File: config.mk
export PLATFORM = ihp-sg13g2
export DESIGN_NAME = pc_next_unit
export DESIGN_NICKNAME = d
export VERILOG_FILES = /design/src/rtl/mips_pkg.sv /design/src/rtl/pc_target_calc.sv /design/src/rtl/pc_next_unit.sv
export SDC_FILE = /design/constraint.sdc
export NUM_CORES = 1
export LEC_CHECK = 0
export BUFFER_PORTS_ARGS = -buffer_cell sg13g2_buf_4
export CAP_MARGIN = 20
export CORE_ASPECT_RATIO = 1.75
export CORE_MARGIN = 25
export CORE_UTILIZATION = 45
export CTS_BUF_LIST = sg13g2_buf_8
export CTS_CLUSTER_SIZE = 8
export DETAILED_ROUTE_END_ITERATION = 16
export PLACE_DENSITY = 0.68
export RECOVER_POWER = 100
export SYNTH_ARGS = -nofsm -noshare
export SYNTH_HDL_FRONTEND = slang
export SYNTH_SLANG_ARGS = --single-unit
File: constraint.sdc
create_clock -name clk -period 7.85 [get_ports clk]
set_input_delay 2.355 -clock clk [delete_from_list [all_inputs] [get_ports clk]]
set_output_delay 2.355 -clock clk [all_outputs]
set_load 0.03 [all_outputs]
File: src/rtl/mips_pkg.sv
// Shared definitions for the MIPS fetch front end.
//   RESET_PC_DEF / EXC_VECTOR_DEF : default reset and exception-entry addresses
//   fetch_state_t                 : fetch sequencer state (FETCH / HOLD)
//   pc_sel_t                      : next-PC source select code
package mips_pkg;

  localparam logic [31:0] RESET_PC_DEF   = 32'h0040_0000;
  localparam logic [31:0] EXC_VECTOR_DEF = 32'h0040_0004;

  typedef enum logic {
    FETCH = 1'b0,
    HOLD  = 1'b1
  } fetch_state_t;

  typedef enum logic [2:0] {
    SEL_SEQ  = 3'd0,
    SEL_BR   = 3'd1,
    SEL_J    = 3'd2,
    SEL_JR   = 3'd3,
    SEL_ERET = 3'd4,
    SEL_EXC  = 3'd5
  } pc_sel_t;

endpackage

File: src/rtl/pc_target_calc.sv
// Combinational next-PC selection.
//   pc          : current fetch address
//   br_taken/br_offset, jump/jump_index, jr/jr_target : redirect requests
//   exc_req/eret_req : exception / return, already merged with pending flags
//   eret_target : return address (live epc or captured epc)
//   pc_plus4    : pc + 4 (wraps at 2^32)
//   next_pc     : selected next fetch address (EXC_VECTOR if target misaligned)
//   misaligned  : selected register-sourced target has nonzero low bits
module pc_target_calc
  import mips_pkg::*;
#(
  parameter logic [31:0] EXC_VECTOR = EXC_VECTOR_DEF
) (
  input  logic [31:0] pc,
  input  logic        br_taken,
  input  logic [31:0] br_offset,
  input  logic        jump,
  input  logic [25:0] jump_index,
  input  logic        jr,
  input  logic [31:0] jr_target,
  input  logic        exc_req,
  input  logic        eret_req,
  input  logic [31:0] eret_target,
  output logic [31:0] pc_plus4,
  output logic [31:0] next_pc,
  output logic        misaligned
);

  pc_sel_t     sel;
  logic [31:0] br_target;
  logic [31:0] j_target;

  assign pc_plus4 = pc + 32'd4;
  // Offset is a word count; the top two bits fall off, which is the 32-bit wrap.
  assign br_target = pc_plus4 + {br_offset[29:0], 2'b00};
  assign j_target  = {pc_plus4[31:28], jump_index, 2'b00};

  always_comb begin
    sel = SEL_SEQ;
    if (exc_req)       sel = SEL_EXC;
    else if (eret_req) sel = SEL_ERET;
    else if (jr)       sel = SEL_JR;
    else if (jump)     sel = SEL_J;
    else if (br_taken) sel = SEL_BR;
  end

  always_comb begin
    misaligned = 1'b0;
    next_pc    = pc_plus4;
    case (sel)
      SEL_EXC:  next_pc = EXC_VECTOR;
      SEL_ERET: begin
        next_pc    = eret_target;
        misaligned = (eret_target[1:0] != 2'b00);
      end
      SEL_JR: begin
        next_pc    = jr_target;
        misaligned = (jr_target[1:0] != 2'b00);
      end
      SEL_J:    next_pc = j_target;
      SEL_BR:   next_pc = br_target;
      default:  next_pc = pc_plus4;
    endcase
    // Only register-sourced targets can be misaligned; they divert to the handler.
    if (misaligned) next_pc = EXC_VECTOR;
  end

endmodule

File: src/rtl/pc_next_unit.sv
// Program counter and fetch sequencer.
//   clk, rst      : clock, synchronous active-high reset
//   stall         : hold PC, no fetch advance
//   imem_ack      : instruction word for pc_out returned
//   br_*, jump*, jr* : redirects, honoured only on the advance cycle
//   exc, eret, epc_in : exception / return; latched if not on an advance cycle
//   imem_req      : fetch request (high in FETCH)
//   pc_out        : current fetch address
//   pc_plus4      : pc_out + 4, link value
//   addr_err      : high during the advance cycle that diverts a misaligned target
//   state         : debug view of the fetch state
//
// Handshake: imem_req is held high in FETCH until a cycle where imem_ack is
// sampled high; that cycle consumes the fetch. If stall is also high the unit
// parks in HOLD with imem_req low and advances once stall drops.
module pc_next_unit
  import mips_pkg::*;
#(
  parameter logic [31:0] RESET_PC   = RESET_PC_DEF,
  parameter logic [31:0] EXC_VECTOR = EXC_VECTOR_DEF
) (
  input  logic         clk,
  input  logic         rst,
  input  logic         stall,
  input  logic         imem_ack,
  input  logic         br_taken,
  input  logic [31:0]  br_offset,
  input  logic         jump,
  input  logic [25:0]  jump_index,
  input  logic         jr,
  input  logic [31:0]  jr_target,
  input  logic         exc,
  input  logic         eret,
  input  logic [31:0]  epc_in,
  output logic         imem_req,
  output logic [31:0]  pc_out,
  output logic [31:0]  pc_plus4,
  output logic         addr_err,
  output fetch_state_t state
);

  fetch_state_t state_q, state_d;
  logic [31:0]  pc_q;
  logic         exc_pend, eret_pend;
  logic [31:0]  epc_pend;
  logic         advance;
  logic         exc_req, eret_req;
  logic [31:0]  eret_target;
  logic [31:0]  next_pc;
  logic         misaligned;

  assign advance = !rst && !stall &&
                   (((state_q == FETCH) && imem_ack) || (state_q == HOLD));

  // A live eret carries the freshest epc; otherwise use the captured one.
  assign exc_req     = exc | exc_pend;
  assign eret_req    = eret | eret_pend;
  assign eret_target = eret ? epc_in : epc_pend;

  pc_target_calc #(
    .EXC_VECTOR (EXC_VECTOR)
  ) u_calc (
    .pc          (pc_q),
    .br_taken    (br_taken),
    .br_offset   (br_offset),
    .jump        (jump),
    .jump_index  (jump_index),
    .jr          (jr),
    .jr_target   (jr_target),
    .exc_req     (exc_req),
    .eret_req    (eret_req),
    .eret_target (eret_target),
    .pc_plus4    (pc_plus4),
    .next_pc     (next_pc),
    .misaligned  (misaligned)
  );

  always_comb begin
    state_d  = state_q;
    imem_req = !rst && (state_q == FETCH);
    if (advance) begin
      state_d = FETCH;
    end else if ((state_q == FETCH) && imem_ack && stall) begin
      state_d = HOLD;
    end
  end

  always_ff @(posedge clk) begin
    if (rst) begin
      state_q   <= FETCH;
      pc_q      <= RESET_PC;
      exc_pend  <= 1'b0;
      eret_pend <= 1'b0;
      epc_pend  <= '0;
    end else begin
      state_q <= state_d;
      if (advance) begin
        pc_q      <= next_pc;
        exc_pend  <= 1'b0;
        eret_pend <= 1'b0;
      end else begin
        if (exc) exc_pend <= 1'b1;
        if (eret) begin
          eret_pend <= 1'b1;
          epc_pend  <= epc_in;
        end
      end
    end
  end

  assign pc_out   = pc_q;
  assign addr_err = advance && misaligned;
  assign state    = state_q;

endmodule

==> results of run 1 <==
-- worst max-delay path by stage --
stage	to	slack, ns	cells past startpoint
after floorplan	addr_err	2.32	8
after global placement	addr_err	1.84	7
after global routing	addr_err	1.49	7
final	addr_err	1.62	7
after CTS	addr_err	1.82	7
after detailed placement	addr_err	1.83	7
-- cells in the mapped netlist, types with 6 or more instances --
cell	n	area, um^2
a21o_1	24	304.8
a21oi_1	81	734.8
a221oi_1	58	841.9
a22oi_1	21	227.8
and2_1	27	244.9
and3_1	11	139.7
and4_1	10	145.2
buf_1	84	609.6
buf_2	15	136.1
buf_8	6	141.5
dfrbpq_1	65	3184
inv_1	59	321.1
nand2_1	159	1154
nand2b_1	39	353.8
nand3_1	29	263.1
nand4_1	17	185.1
nor2_1	67	486.3
nor2b_1	14	127.0
nor3_1	24	217.7
nor4_1	9	97.98
o21ai_1	130	1179
or2_1	13	117.9
or3_1	8	101.6
xnor2_1	56	812.9
xor2_1	17	246.8
-- cells in the final DEF (no fill, tap or decap), types with 10 or more instances in the layout --
cell	instances
buf_8	17
nand4_1	17
nand3_1	29
and3_1	11
a221oi_1	58
xnor2_1	56
xor2_1	17
and2_1	27
nand2b_1	39
nor3_1	25
a22oi_1	21
dfrbpq_1	65
o21ai_1	130
nand2_1	159
or2_1	13
tiehi	65
a21oi_1	81
and4_1	10
buf_4	125
nor4_1	11
nor2b_1	14
inv_1	74
a21o_1	24
nor2_1	67
buf_1	139
-- power groups by stage --
stage / combinational (W) / clock [W] / sequential (W)
floorplan: 0.000116 / 0 / 0.000486
global placement: 0.000198 / 0 / 0.000484
global route: 0.000212 / 0.000293 / 0.000481
CTS: 0.000201 / 0.000277 / 0.000480
finish: 0.000193 / 0.000274 / 0.000480
detailed placement: 0.000200 / 0 / 0.000484
-- final cells by class --
| type | count | area (um^2) | share of cell area (%) |
|---|---|---|---|
| clock inverter | 15 | 81.65 | 0.5280 |
| sequential | 65 | 3184 | 20.59 |
| tie | 69 | 500.8 | 3.239 |
| clock buffer | 17 | 401.0 | 2.593 |
| timing repair buffer | 265 | 2838 | 18.35 |
| multi-input combinational | 824 | 8125 | 52.55 |
| inverter | 60 | 332.0 | 2.147 |
-- flip-flops by register name, indices dropped and copies added, names as in the netlist --
| name | count |
|---|---|
| pc_out | 30 |
| state | 1 |
| exc_pend | 1 |
| epc_pend | 32 |
| eret_pend | 1 |
-- worst reg2reg max path: stages (launching register included) --
cell and delay, ns:
dfrbpq_1 0.18, buf_1 0.18, nand4_1 0.21, buf_1 0.21, nor3_1 0.49, nor3_1 0.15
a21o_1 0.14, a221oi_1 0.24, a221oi_1 0.29, nor4_1 0.32, o21ai_1 0.23, a221oi_1 0.49
or2_1 0.19, nand4_1 0.12, xor2_1 0.13, a221oi_1 0.19, o21ai_1 0.08
-- stage by stage --
step,power [W],worst slack [ns]
2_1_floorplan,0.0006020,2.318
3_3_place_gp,0.0006819,1.840
3_5_place_dp,0.0006842,1.829
4_1_cts,0.0009577,1.824
5_1_grt,0.0009862,1.488
6_report,0.0009472,1.624
-- routing by layer --
layer / GRT usage (%) / vias to the layer above / wire length, um
Metal5: 0 / - / 0
Metal4: 0.7999 / 0 / 1852
Metal3: 15.40 / 223 / 15940
Metal2: 25.98 / 3731 / 19020
Metal1: - / 4152 / -
-- cell families (layout without fill, tap and decap cells) --
logic type,after synthesis,after routing,synth area share [%]
other,2,69,0.1144
xor gates and xnor gates,73,73,8.351
buffers and inverters,171,357,10.54
and+or+nand+nor,433,433,29.44
AOI/OAI and AO/OA,315,315,26.03
DFF,65,65,25.09
muxes,3,3,0.4290
==> results.toml, run 1 <==
[outcome]
status = "complete, but fails checks"
violations = "max-fanout violations"

[yosys]
syn_avg_cell_area_um2 = 11.95
yosysUniqueCellTypes = 36
yosys_warnings = 1
netlist_area_um2 = 12690
synthCells = 1062
ys_seq_area_share_pct = 25.09
ys_seq_elements = 65
yosys_most_used_dff = "dfrbpq_1"

[routing]
drc = 0
drt_iter0_drc = 563
dr.pass1.iters = 5
num_vias = 8106
finalWirelength_mm = 36.81
vias_per_cell = 6.164
post_drt_wl_per_cell_um = 27.99
final_antenna_net_count = 0

[timing]
hold_viol = 0
rsz0062_at_grt = "no"
holdWs_ns = 0.2840
worst_pin_slew_ns = 0.5564
slew_violations = 0
clock_skew_ns = 0.005573
drv_fanout = 1
setup_tns_ns = 0
setup_violations = 0
period_share_pct = 79.31
slew_headroom_pct = 77.81
min_period_ns = 6.226
max_freq_ghz = 0.1606

[place]
place.gp.congestion = 0.5592
dpl_cell_area_um2 = 15480
placed_cells = 1283
io_buffer_count = 191
dp_hpwl_mm = 30.93

[global_routing]
grt_pass1_vias = 7984
antenna_found_initial = 0
track_usage_pct = 10.24
grt_pass1_wl_mm = 55.30
grt_max_degree = 17
grt_overflow = 0

[worst_setup_path]
critPathTopFamily = "simple AND/OR/NAND/NOR gates"
worstPathMaxFanout = 8
r2r-end = "pc_out[29]$_SDFFE_PP0P_"
crit_chain = "dlygate4sd2_1 > nor2_1 > nor2b_1 > o21ai_1 > o21ai_1 > and2_1 > buf_1"
reg2reg_slack_ns = 3.89
reg2reg_from = "pc_out[2]$_SDFFE_PP0P_"
cp.buffers_inverters = 2
r2r_cells = 16
max_stage_delay_ns = 0.46
critPathCaptureType = "output port"
critPathKind = "in2out"
crit_start = "exc"
worst_path_max_delay_cell = "nor2b_1"
critPathRequiredTime_ns = 5.50
cpMostUsedCell = "o21ai_1"
arrival_ns = 3.87
cp-start-kind = "input pin"

[cells_and_area]
fin_util_pct = 55.87
antenna_cells = 0
synthToLayoutAreaGrowth_pct = 21.85
drive_above_1_share_pct = 10.95
layoutNonFillerInstCount = 1315
nFillCells = 1745
fin_nets = 1433
design_area_um2 = 15460

[floorplanning]
dieHeight_um = 272.1
fp-row-count = 58
io_pins = 198
taps = 0
die_w_um = 176.9
initial_core_util_pct = 45.85
coreArea_um2 = 27680
die_area_um2 = 48150

[power_and_ir_drop]
power_frac_seq_pct = 50.7
p_leak_nw = 814.9
clockPowerShare_pct = 29.0
power_switching_w = 0.0002327
comb_power_share_pct = 20.3
swShare_pct = 24.56
ir_drop_mv = 1.463
power.density_nw_per_um2 = 61.26
intPower_w = 0.0007137

[clock_tree]
htreeDepth = 4
cts-buffers-inserted = 17
clock_path_buffers = 2
clk_latency_ns = 0.23
cts_hold_buf = 0
cts_root_buffer = "buf_8"
numClockSinks = 65
cts_setup_buffers = 0
path_clk_slew_ns = 0.03
cts_tree = "done"
cts_resized = 0

[job]
max-cap-violations = 0

[hold_path]
worstHoldEndpoint = "epc_pend[14]$_SDFFE_PP0N_"
hold_path_class = "reg2reg"
hold_depth = 2
min-delay-start = "epc_pend[14]$_SDFFE_PP0N_"
Note: power is estimated with default switching activity, not from simulation.
==> run 2: changes to the inputs <==
Settings changed: ABC_AREA set to 1, PLACE_DENSITY 0.68 to 0.71.
Clock period 7.85 ns to 6.5 ns, I/O delays scaled along.
==> results.toml, run 2 <==
[timing]
min_period_ns = 5.500
max_freq_ghz = 0.1818
period_share_pct = 84.61
rsz0062_at_grt = "no"
setup_violations = 0
clock_skew_ns = 0.005618
drv_fanout = 1
slew_headroom_pct = 79.04
setup_tns_ns = 0
hold_viol = 0
setup_slack_ns = 1.000
slew_violations = 0
worst_pin_slew_ns = 0.5257

[yosys]
ys_seq_area_share_pct = 32.18
synthXorXnorAreaFrac_pct = 4.107
ys_seq_elements = 65
netlist.area_leader.share_pct = 32.18
yosysUniqueCellTypes = 30
synth_compound_area_share_pct = 19.19
ys_top_cells_by_count = "nand2_1, o21ai_1, inv_1, nor2_1, dfrbpq_1"
synth_comb_area_leader = "simple AND/OR/NAND/NOR gates"
yosys.area.top_type = "dfrbpq_1"
synthCells = 863
yosys_warnings = 1
yosys_most_used_dff = "dfrbpq_1"
synth.area.top_cells = "dfrbpq_1, nand2_1, o21ai_1, inv_1, nor2_1"
yosysMostFrequentCell = "nand2_1"
synth.area.mux_share_pct = 0
synth-simple-area-share_pct = 34.16
syn_avg_cell_area_um2 = 11.47
netlist_area_um2 = 9896

[clock_tree]
numClockSinks = 65
path_clk_slew_ns = 0.03
clk_latency_ns = 0.23
clock_path_buffers = 2
cts_hold_buf = 0
cts-buffers-inserted = 17
cts_root_buffer = "buf_8"
htreeDepth = 4
cts_setup_buffers = 0
cts_resized = 0
cts_tree = "done"

[cells_and_area]
synthToLayoutAreaGrowth_pct = 33.02
drive_above_1_share_pct = 15.62
antenna_cells = 0
largest_register_ffs = 32
final_common_cell = "nand2_1"
final_cell_mix = "nand2_1, inv_1, buf_4"
fin_util_pct = 61.32
largest-register = "epc_pend"
nFillCells = 1316
layoutNonFillerInstCount = 1159
fin_nets = 1277
design_area_um2 = 13160

[power_and_ir_drop]
clockPowerShare_pct = 29.8
power_frac_seq_pct = 52.8
power.density_nw_per_um2 = 83.12
power_switching_w = 0.0002441
intPower_w = 0.0008495
swShare_pct = 22.31
p_leak_nw = 569.5
comb_power_share_pct = 17.4
ir_drop_mv = 3.458

[worst_setup_path]
max_stage_delay_ns = 0.23
critPathKind = "reg2out"
critPathCaptureType = "output port"
cp-start-kind = "flop"
worstPathMaxFanout = 5
cpMostUsedCell = "nor2_2"
worst_path_max_delay_cell = "dfrbpq_1"
arrival_ns = 3.55
critPathRequiredTime_ns = 4.55

[outcome]
status = "complete, but fails checks"
violations = "max-fanout violations"

[routing]
vias_per_cell = 5.282
drt_iter0_drc = 393
final_antenna_net_count = 0
drc = 0
num_vias = 6122
dr.pass1.iters = 5
finalWirelength_mm = 27.73
post_drt_wl_per_cell_um = 23.93
route.metal3.wl_mm = 13.25
metal2Wirelength_mm = 13.71
dr_wl_metal4_um = 726

[floorplanning]
initial_core_util_pct = 46.10
coreArea_um2 = 21470
taps = 0
die_area_um2 = 39900
io_pins = 198
die_w_um = 162.1
dieHeight_um = 246.2
fp-row-count = 51

[global_routing]
grt_pass1_wl_mm = 42.65
grt_max_degree = 17
grt_pass1_vias = 6266
track_usage_pct = 9.609
grt_overflow = 0
antenna_found_initial = 0

[place]
placed_cells = 1127
dpl_cell_area_um2 = 13160
pre_cts_ws_ns = 1.459
io_buffer_count = 191
dp_hpwl_mm = 23.60
place.gp.congestion = 0.5807

[job]
max-cap-violations = 0

[hold_path]
hold_path_class = "reg2reg"
## run 2: cell count changes in the layout (fill, tap and decap cells not counted), sizes merged, moves of 17 or more
cell    delta
a21o      -21
a21oi     -52
a221oi    -42
and2      -24
buf       -31
inv       +67
nand2     +33
nor2      +30
nor3      -17
xnor2     -31
## run 2: final timing paths
kind,start,endpoint,slack (ns),cells after the start
worst max-delay path,pc_out[3]$_SDFFE_PP0P_,pc_plus4[31],1.00,29
worst min-delay path,epc_pend[14]$_SDFFE_PP0N_,epc_pend[14]$_SDFFE_PP0N_,0.29,2
worst max register to register,pc_out[3]$_SDFFE_PP0P_,pc_out[31]$_SDFFE_PP0P_,2.74,37
worst min register to register,epc_pend[14]$_SDFFE_PP0N_,epc_pend[14]$_SDFFE_PP0N_,0.29,2
## run 2: routing by layer
layer	share of wire, %	global-route usage [%]	up-vias
Metal3	48	16.19	113
Metal5	0.17	0	-
Metal2	49	22.87	2662
Metal1	-	-	3343
Metal4	2.6	0	4
## run 2: area by class of cell
cell class	instances	area, um^2	area share (%)
sequential	65	3184	24.19
tie	69	500.8	3.804
clock buffer	17	401.0	3.046
timing repair buffer	234	2642	20.07
multi-input combinational	632	5654	42.95
clock inverter	15	81.65	0.6203
inverter	127	700.4	5.320
## run 2: power by group through the flow
stage	registers [W]	clock network (W)	logic (W)
after floorplan	0.000587	0	0.000108
after global placement	0.000582	0	0.000198
after detailed placement	0.000583	0	0.000200
after CTS	0.000578	0.000331	0.000201
after global routing	0.000579	0.000348	0.000212
final	0.000578	0.000326	0.000191
## run 2: worst max-delay path: cells and delay by family (launching register included)
kind / cells / cell delay [ns]
flip-flops: 1 / 0.23
AND/OR/NAND/NOR: 23 / 2.56
buffers and inverters: 5 / 0.37
XOR/XNOR: 1 / 0.17
## run 2: logic make-up after synthesis
logic type | count (synthesis)
other cells | 2
flops | 65
buf+inv | 164
xor+xnor | 28
simple gates | 410
compound gates | 194
## run 2: per-stage QoR
step                hold WS (ns)  total power, W
finish                    0.2860        0.001094
global route              0.2990        0.001139
CTS                       0.2897        0.001110
detailed placement        0.2806       0.0007829
global placement          0.2747       0.0007807
floorplan                 0.2657       0.0006950
==> run 3: changes to the inputs <==
Clock period 6.5 ns to 5.5 ns, I/O delays scaled along.
==> results.toml, run 3 (synthesized netlist as in run 2, its figures left out) <==
[timing]
drv_fanout = 1
slew_violations = 0
setup_tns_ns = 0
setup_violations = 0
min_period_ns = 4.974
clock_skew_ns = 0.003858
rsz0062_at_grt = "no"
slew_headroom_pct = 84.45
max_freq_ghz = 0.2010
worst_pin_slew_ns = 0.3900
period_share_pct = 90.44
hold_viol = 0

[global_routing]
track_usage_pct = 9.495
grt_pass1_vias = 6170
grt_pass1_wl_mm = 41.92
busiest_layer = "Metal2"
use_metal3_pct = 15.83
grt_max_degree = 17
gr-usage-metal4_pct = 0.1228
grt_overflow = 0
grt_use_metal2_pct = 22.69
antenna_found_initial = 0

[clock_tree]
clock_path_buffers = 2
cts_resized = 0
path_clk_slew_ns = 0.03
cts_tree = "done"
clk_latency_ns = 0.23
cts_hold_buf = 0
cts-buffers-inserted = 17
htreeDepth = 4
cts_setup_buffers = 0
cts_root_buffer = "buf_8"
numClockSinks = 65

[routing]
finalWirelength_mm = 27.86
post_drt_wl_per_cell_um = 24.03
drt_iter0_drc = 335
final_antenna_net_count = 0
drc = 0
dr.pass1.iters = 5
vias_per_cell = 5.275
num_vias = 6114

[cells_and_area]
design_area_um2 = 13190
largest-register = "epc_pend"
antenna_cells = 0
drive_above_1_share_pct = 15.79
fin_nets = 1277
final_common_cell = "nand2_1"
largest_register_ffs = 32
final_cell_mix = "nand2_1, inv_1, buf_4"
synthToLayoutAreaGrowth_pct = 33.28

[outcome]
violations = "max-fanout violations"
status = "complete, but fails checks"

[hold_path]
hold_path_class = "reg2reg"
min-delay-start = "epc_pend[12]$_SDFFE_PP0N_"

[floorplanning]
die_area_um2 = 39900
coreArea_um2 = 21470
die_w_um = 162.1
io_pins = 198
dieHeight_um = 246.2
fp-row-count = 51
initial_core_util_pct = 46.10
taps = 0

[worst_setup_path]
worstPathMaxFanout = 5
reg2reg_from = "pc_out[3]$_SDFFE_PP0P_"
max_stage_delay_ns = 0.22
critPathTopFamily = "simple AND/OR/NAND/NOR gates"
critPathCaptureType = "output port"
cpMostUsedCell = "nor2_2"
critPathKind = "reg2out"
cp-start-kind = "flop"
arrival_ns = 3.32
crit_start = "pc_out[3]$_SDFFE_PP0P_"
critPathRequiredTime_ns = 3.85
cp.buffers_inverters = 5
worst_path_max_delay_cell = "dfrbpq_1"

[place]
io_buffer_count = 191
place.gp.congestion = 0.5837
dp_hpwl_mm = 23.67
dpl_cell_area_um2 = 13160

[power_and_ir_drop]
power.density_nw_per_um2 = 98.00
ir_drop_mv = 2.848
p_leak_nw = 568.2

[job]
max-cap-violations = 0
[run 3: changes by cell type in the layout (fill, tap and decap cells not counted), sizes merged]
cell / change
buf: -2
dlygate4sd2: +2
[run 3: where the power goes]
group | total [W] | internal (W) | switching, W
Clock | 0.000384 | 0.000233 | 0.000151
Combinational | 0.000226 | 0.0000980 | 0.000128
Sequential | 0.000683 | 0.000673 | 0.00000935
Total | 0.00129 | 0.00100 | 0.000288
[run 3: layout make-up]
cell class,instances,area (um^2)
timing repair buffer,234,2656
sequential,65,3184
inverter,127,700.4
clock buffer,17,401.0
tie,69,500.8
multi-input combinational,632,5665
fill,1315,8279
clock inverter,15,81.65
[run 3: worst paths after layout]
kind	slack (ns)	cells after the start	endpoint
setup reg to reg	1.93	36	pc_out[31]$_SDFFE_PP0P_
hold reg to reg	0.29	2	epc_pend[12]$_SDFFE_PP0N_
hold / removal	0.29	2	epc_pend[12]$_SDFFE_PP0N_
setup / recovery	0.53	29	pc_plus4[31]
[run 3: layer usage]
metal,routed length (um),up-vias,share of wire [%]
Metal5,15,-,0.054
Metal4,681,3,2.4
Metal3,13250,110,48
Metal2,13910,2661,50
Metal1,-,3340,-
[run 3: stage by stage]
stage	total power (W)	hold slack [ns]	worst slack (ns)	util, %	cells
floorplan	0.0008213	0.2657	1.061	-	930
global placement	0.0009222	0.2750	0.8133	61.28	1127
detailed placement	0.0009252	0.2800	0.7640	61.28	1127
CTS	0.001311	0.2896	0.4912	63.53	1159
global route	0.001348	0.3021	0.1136	61.44	1159
finish	0.001293	0.2853	0.5256	61.44	1159
[run 3: worst min-delay path: cells and delay by family, from the launching register on]
| kind | cells | cell delay (ns) |
|---|---|---|
| simple gates | 1 | 0.04 |
| compound gates | 1 | 0.04 |
| flops | 1 | 0.17 |
